$ cat src/rtl/wb_pkg.sv
`default_nettype none
// +--------------------------------------------------------------------------+
// | wb_pkg: writeback entry type and round-robin helper.  Rev 1.0            |
// +--------------------------------------------------------------------------+
package wb_pkg;

  localparam int WB_INST_ID_BITS = 6;
  localparam int WB_PRN_BITS     = 6;
  localparam int WB_MAX_OPERANDS = 3;
  localparam int WB_DATA_BITS    = 64;

  typedef struct packed {
    logic [WB_INST_ID_BITS-1:0]                    inst_id;
    logic [WB_MAX_OPERANDS-1:0][WB_PRN_BITS-1:0]   prn;
    logic [WB_MAX_OPERANDS-1:0][WB_DATA_BITS-1:0]  data;
    logic [WB_MAX_OPERANDS-1:0]                    data_valid;
  } wb_entry_t;

  function automatic int rr_next(input int winner, input int n);
    return (winner + 1) % n;
  endfunction

endpackage
`default_nettype wire

$ cat src/rtl/wb_fifo.sv
`default_nettype none
// +--------------------------------------------------------------------------+
// | wb_fifo: per-FU result FIFO of wb_entry_t, power-of-two depth.  Rev 1.0  |
// +--------------------------------------------------------------------------+
module wb_fifo
  import wb_pkg::*;
#(
  parameter int FIFO_DEPTH = 2
) (
  input  logic      clk,
  input  logic      rst,
  input  logic      flush,
  input  logic      push,
  input  wb_entry_t push_data,
  input  logic      pop,
  output logic      full,
  output logic      empty,
  output wb_entry_t head
);

  localparam int AW = $clog2(FIFO_DEPTH);

  wb_entry_t       mem [FIFO_DEPTH];
  logic [AW-1:0]   wr_ptr;
  logic [AW-1:0]   rd_ptr;
  logic [AW:0]     count;
  logic            do_push;
  logic            do_pop;

  assign full    = (count == (AW+1)'(FIFO_DEPTH));
  assign empty   = (count == '0);
  assign do_push = push && !full;
  assign do_pop  = pop && !empty;
  assign head    = mem[rd_ptr];

  // Pointers wrap naturally because the depth is a power of two.
  always_ff @(posedge clk) begin
    if (rst || flush) begin
      wr_ptr <= '0;
      rd_ptr <= '0;
      count  <= '0;
    end else begin
      if (do_push) wr_ptr <= wr_ptr + 1'b1;
      if (do_pop)  rd_ptr <= rd_ptr + 1'b1;
      case ({do_push, do_pop})
        2'b10:   count <= count + 1'b1;
        2'b01:   count <= count - 1'b1;
        default: count <= count;
      endcase
    end
  end

  always_ff @(posedge clk) begin
    if (do_push && !rst && !flush) mem[wr_ptr] <= push_data;
  end

endmodule
`default_nettype wire

$ cat src/rtl/fu_writeback_arbiter.sv
`default_nettype none
// +--------------------------------------------------------------------------+
// | fu_writeback_arbiter: round-robin drain of per-FU FIFOs onto PRF/ROB.    |
// | Optional WB_BYPASS_EN lets an idle FU skip its FIFO.  Rev 1.0            |
// +--------------------------------------------------------------------------+
module fu_writeback_arbiter
  import wb_pkg::*;
#(
  parameter int INST_ID_BITS = WB_INST_ID_BITS,
  parameter int PRN_BITS     = WB_PRN_BITS,
  parameter int MAX_OPERANDS = WB_MAX_OPERANDS,
  parameter int FU_COUNT     = 4,
  parameter int FIFO_DEPTH   = 2
) (
  input  logic                    clk,
  input  logic                    rst,
  input  logic                    flush,
  input  logic                    fu_out_valid      [FU_COUNT],
  input  logic [INST_ID_BITS-1:0] fu_out_inst_id    [FU_COUNT],
  input  logic [PRN_BITS-1:0]     fu_out_prn        [FU_COUNT][MAX_OPERANDS],
  input  logic [63:0]             fu_out_data       [FU_COUNT][MAX_OPERANDS],
  input  logic                    fu_out_data_valid [FU_COUNT][MAX_OPERANDS],
  output logic                    fu_ready          [FU_COUNT],
  output logic                    prf_write_enable  [MAX_OPERANDS],
  output logic [PRN_BITS-1:0]     prf_write_prn     [MAX_OPERANDS],
  output logic [63:0]             prf_write_data    [MAX_OPERANDS],
  output logic                    rob_complete_valid,
  output logic [INST_ID_BITS-1:0] rob_complete_inst_id
);

  localparam int PTR_W = (FU_COUNT > 1) ? $clog2(FU_COUNT) : 1;

  wb_entry_t             in_entry [FU_COUNT];
  wb_entry_t             heads    [FU_COUNT];
  wb_entry_t             sel;
  logic [FU_COUNT-1:0]   full;
  logic [FU_COUNT-1:0]   empty;
  logic [FU_COUNT-1:0]   req;
  logic [FU_COUNT-1:0]   grant_oh;
  logic [FU_COUNT-1:0]   push;
  logic [FU_COUNT-1:0]   pop;
  logic [PTR_W-1:0]      rr_ptr;
  logic [PTR_W-1:0]      grant_idx;
  logic [PTR_W-1:0]      cand;
  logic                  grant_valid;
  int                    idx;

  always_comb begin
    for (int i = 0; i < FU_COUNT; i++) begin
      in_entry[i]         = '0;
      in_entry[i].inst_id = fu_out_inst_id[i];
      for (int k = 0; k < MAX_OPERANDS; k++) begin
        in_entry[i].prn[k]        = fu_out_prn[i][k];
        in_entry[i].data[k]       = fu_out_data[i][k];
        in_entry[i].data_valid[k] = fu_out_data_valid[i][k];
      end
    end
  end

  generate
    for (genvar i = 0; i < FU_COUNT; i++) begin : g_fu
      assign fu_ready[i] = !full[i];
`ifdef WB_BYPASS_EN
      // An empty FIFO still competes when its input is valid this cycle.
      assign req[i] = !empty[i] || fu_out_valid[i];
`else
      assign req[i] = !empty[i];
`endif
      assign grant_oh[i] = grant_valid && (grant_idx == PTR_W'(i));
      assign pop[i]      = grant_oh[i] && !empty[i];
      assign push[i]     = fu_out_valid[i] && fu_ready[i] && !(grant_oh[i] && empty[i]);

      wb_fifo #(
        .FIFO_DEPTH (FIFO_DEPTH)
      ) u_fifo (
        .clk       (clk),
        .rst       (rst),
        .flush     (flush),
        .push      (push[i]),
        .push_data (in_entry[i]),
        .pop       (pop[i]),
        .full      (full[i]),
        .empty     (empty[i]),
        .head      (heads[i])
      );
    end
  endgenerate

  always_comb begin
    grant_valid = 1'b0;
    grant_idx   = '0;
    idx         = 0;
    cand        = '0;
    for (int off = 0; off < FU_COUNT; off++) begin
      idx  = (int'(rr_ptr) + off) % FU_COUNT;
      cand = PTR_W'(idx);
      if (!grant_valid && req[cand]) begin
        grant_valid = 1'b1;
        grant_idx   = cand;
      end
    end
  end

  always_comb begin
    sel = heads[grant_idx];
`ifdef WB_BYPASS_EN
    if (empty[grant_idx]) sel = in_entry[grant_idx];
`endif
  end

  always_ff @(posedge clk) begin
    if (rst) begin
      rr_ptr <= '0;
    end else if (!flush && grant_valid) begin
      rr_ptr <= PTR_W'(rr_next(int'(grant_idx), FU_COUNT));
    end
  end

  // The registered write port doubles as the wakeup broadcast.
  always_ff @(posedge clk) begin
    if (rst || flush) begin
      rob_complete_valid   <= 1'b0;
      rob_complete_inst_id <= '0;
      for (int k = 0; k < MAX_OPERANDS; k++) begin
        prf_write_enable[k] <= 1'b0;
        prf_write_prn[k]    <= '0;
        prf_write_data[k]   <= '0;
      end
    end else begin
      rob_complete_valid <= grant_valid;
      for (int k = 0; k < MAX_OPERANDS; k++) begin
        prf_write_enable[k] <= grant_valid && sel.data_valid[k];
      end
      if (grant_valid) begin
        rob_complete_inst_id <= sel.inst_id;
        for (int k = 0; k < MAX_OPERANDS; k++) begin
          prf_write_prn[k]  <= sel.prn[k];
          prf_write_data[k] <= sel.data[k];
        end
      end
    end
  end

`ifndef SYNTHESIS
  always_ff @(posedge clk) begin
    for (int i = 0; i < FU_COUNT; i++) begin
      if (!rst) assert (!(fu_out_valid[i] && !fu_ready[i]));
    end
  end
`endif

endmodule
`default_nettype wire

$ cat config.mk
export PLATFORM = asap7
export DESIGN_NAME = fu_writeback_arbiter
export DESIGN_NICKNAME = d
export VERILOG_FILES = /design/src/rtl/wb_pkg.sv /design/src/rtl/wb_fifo.sv /design/src/rtl/fu_writeback_arbiter.sv
export SDC_FILE = /design/constraint.sdc
export NUM_CORES = 2
export LEC_CHECK = 0
export ABC_AREA = 1
export BUFFER_PORTS_ARGS = -buffer_cell BUFx2_ASAP7_75t_R
export CORE_MARGIN = 1
export CORE_UTILIZATION = 45
export CORNER = BC
export DETAILED_ROUTE_END_ITERATION = 12
export PLACE_DENSITY = 0.66
export REMOVE_ABC_BUFFERS = 1
export SYNTH_ARGS = -nofsm -noshare
export SYNTH_HDL_FRONTEND = slang
export SYNTH_SLANG_ARGS = --single-unit
$ cat constraint.sdc
# times in ps, capacitances in fF
create_clock -name clk -period 745 [get_ports clk]
set_input_delay 111.75 -clock clk [delete_from_list [all_inputs] [get_ports clk]]
set_output_delay 111.75 -clock clk [all_outputs]
set_load 1 [all_outputs]
==> results.tsv <==
metric	value	unit
vias_per_cell	7.96	
endpoint_kind	flip-flop	
critPathMaxFanout	30	
setup_viol	0	
clkPwrFrac	0.173	
fin_worst_skew	10.4	ps
worstMarginPinSlew	327	ps
root_buffer	BUFx16f	
hold_slack	22.0	ps
p_switching	8010	µW
cts_tree	done	
worstSetupPathType	reg2reg	
postSynthCellCount	9701	
grt_pass1_wl	49400	µm
cp_data_required_time	827	ps
synth_top_area_frac	0.454	
ant_nets	0	
switching_share	0.366	
wl_m4	4360	µm
ir_drop	6940	µV
power.total	21900	µW
ff2ff_setup_slack	247	ps
yosysWarnings	1	
syn_area	1280	µm²
die_y	55.3	µm
seqPwrFrac	0.355	
most-common-layout-cells	DFFHQNx1 (1990), AO21x1 (1935), NOR2x1 (1169)	
yosys_register_bits	1994	
layout-drive-gt1-share	0.308	
syn_area_per_cell	0.132	µm²
fmax	2010	MHz
status	finished, violations left	
wl	34300	µm
path_clk_slew	14	ps
synth_top_cells_by_area	DFFHQNx1 (45%), AO21x1 (13%), NOR2x1 (8.0%), NAND2x1 (7.3%), OA21x2 (6.6%)	
relSlewSlack	-0.0230	
critPathArrivalTime	580	ps
grt_max_degree	79	
final_nets	11300	
p_leak	0.874	µW
die-area	3060	µm²
fin_crit	498	ps
pwr-share-comb	0.472	
cts.sinks	1994	
yosysSeqAreaShare	0.454	
p_per_area	15600	nW/µm²
internal_power	13800	µW
portBuffers	1106	
maxCapViolCount	0	
initial_core_util	0.451	
vias	87900	
synth_top_cell_by_area	DFFHQNx1	
place_congestion	0.586	
hold_path.class	in2reg	
post-cts-setup-buffers	0	
track_usage	0.129	
drc	0	
hold_viol_final	0	
area_growth_syn_to_layout	9.56	%
core_area	2830	µm²
cts_buffers	107	
wl_m2	12900	µm
firstDrtPassIters	5	
clk_latency	98	ps
fin_util	0.495	
antenna_cells	0	
die_x	55.3	µm
fp-row-count	197	
wl_per_cell	3.10	µm
yosysUniqueCellTypes	28	
cp-start-kind	flip-flop	
violations	max-slew violations	
final_common_cell	DFFHQNx1	
post-route-period-util	0.669	
cts_buffer_depth	4	
slew_violations	10	
drt_iter0_drc	1660	
pin_count	1107	
htree_num_levels	3	
routed-wl-m3	15000	µm
rsz0062_at_grt	false	
grt_pass1_vias	79300	
grt-ovfl-total	0	
place_hpwl	24100	µm
## synth_stat cells
library cell / n
NAND2x1: 1068
INVx2: 5
AOI21x1: 341
BUFx6f: 12
AO21x1: 1935
XOR2x1: 2
BUFx3: 60
INVx3: 1
OA21x2: 826
BUFx2: 682
XOR2x2: 9
NOR2x1: 1170
NOR3x1: 1
OA22x2: 4
BUFx4f: 3
AOI22x1: 2
NAND2x2: 7
BUFx12f: 4
AND2x2: 832
INVx1: 296
OAI22x1: 360
OAI21x1: 21
XNOR2x2: 1
DFFHQNx1: 1994
NOR2x2: 4
AND3x1: 58
NAND3x1: 2
AOI211x1: 1
## worst max-delay path: stages (launching register included)
cell and delay (ps):
DFFHQNx1 82, INVx2 32, AOI21x1 22, NOR2x1 11, NAND2x1 19, NOR2x1 20, NAND2x2 17, NAND2x1 12
NAND2x2 17, OAI21x1 72, BUFx3 52, OAI22x1 33, NOR2x1 19, AOI21x1 10
## what timing repair did
| action | 4_1_cts | 5_1_grt |
|---|---|---|
| gates resized for setup | 0 | 0 |
| hold endpoints to repair | 14 | 0 |
| hold buffers | 12 | 0 |
## metrics by stage
step                std cells  setup WS (ps)  TNS (ps)  cell area (µm²)
finish                  11000            247         0             1400
global route            11000            229         0             1400
CTS                     11000            252         0             1400
floorplan                8940          -1495  -1806590             1220
detailed placement      10800            182         0             1340
global placement        10800            185         0             1340
## state kept, by name, indices dropped and copies added, names as in the netlist, named ones only
name and cells:
rob_complete_inst_id 6, prf_write_data 192, g_fu.u_fifo.mem 1752, rr_ptr 2, g_fu.u_fifo.count 8, g_fu.u_fifo.rd_ptr 4, rob_complete_valid 1, prf_write_enable 3
prf_write_prn 18, g_fu.u_fifo.wr_ptr 4
## final cells by class
type | count | area (µm²)
inverters | 302 | 13.5
fillers | 13900 | 1430
repair buffers | 1319 | 103
well taps | 593 | 17.3
clock buffers | 172 | 57.3
multi-input cells | 6644 | 628
flip-flops and latches | 1994 | 582
clock inverters | 19 | 1.94
## power by group through the flow
stage / clock [µW] / sequential, µW / combinational, µW
floorplan: 0 / 8120 / 10100
global placement: 0 / 7890 / 10200
detailed placement: 0 / 7900 / 10200
CTS: 3790 / 7770 / 10300
global route: 3900 / 7840 / 10700
finish: 3770 / 7760 / 10300
## routing by layer
metal | vias up | track usage | share of wire
M7 | - | 0 | 0
M6 | 4 | 0.000854 | 0.00070
M5 | 26 | 0.0473 | 0.060
M4 | 897 | 0.0527 | 0.13
M3 | 5255 | 0.239 | 0.44
M2 | 48400 | 0.299 | 0.38
M1 | 33400 | - | -
## final timing paths
kind	startpoint	end	depth (start not counted)
worst max-delay path	rr_ptr[0]	prf_write_data[65]	13
worst min-delay path	rst	rr_ptr[1]	2
worst max register to register	rr_ptr[0]	prf_write_data[65]	13
worst min register to register	g_fu[2].u_fifo.rd_ptr	flip-flop	1
## cells by family (layout without fill, tap and decap cells)
logic type      after synthesis  in the layout  synth area share
compound gates             3490           3490             0.273
xor+xnor                     12             12           0.00153
buf+inv                    1063           1812            0.0558
flops                      1994           1994             0.454
simple gates               3142           3142             0.215
Power figures use the tool's default switching activity.
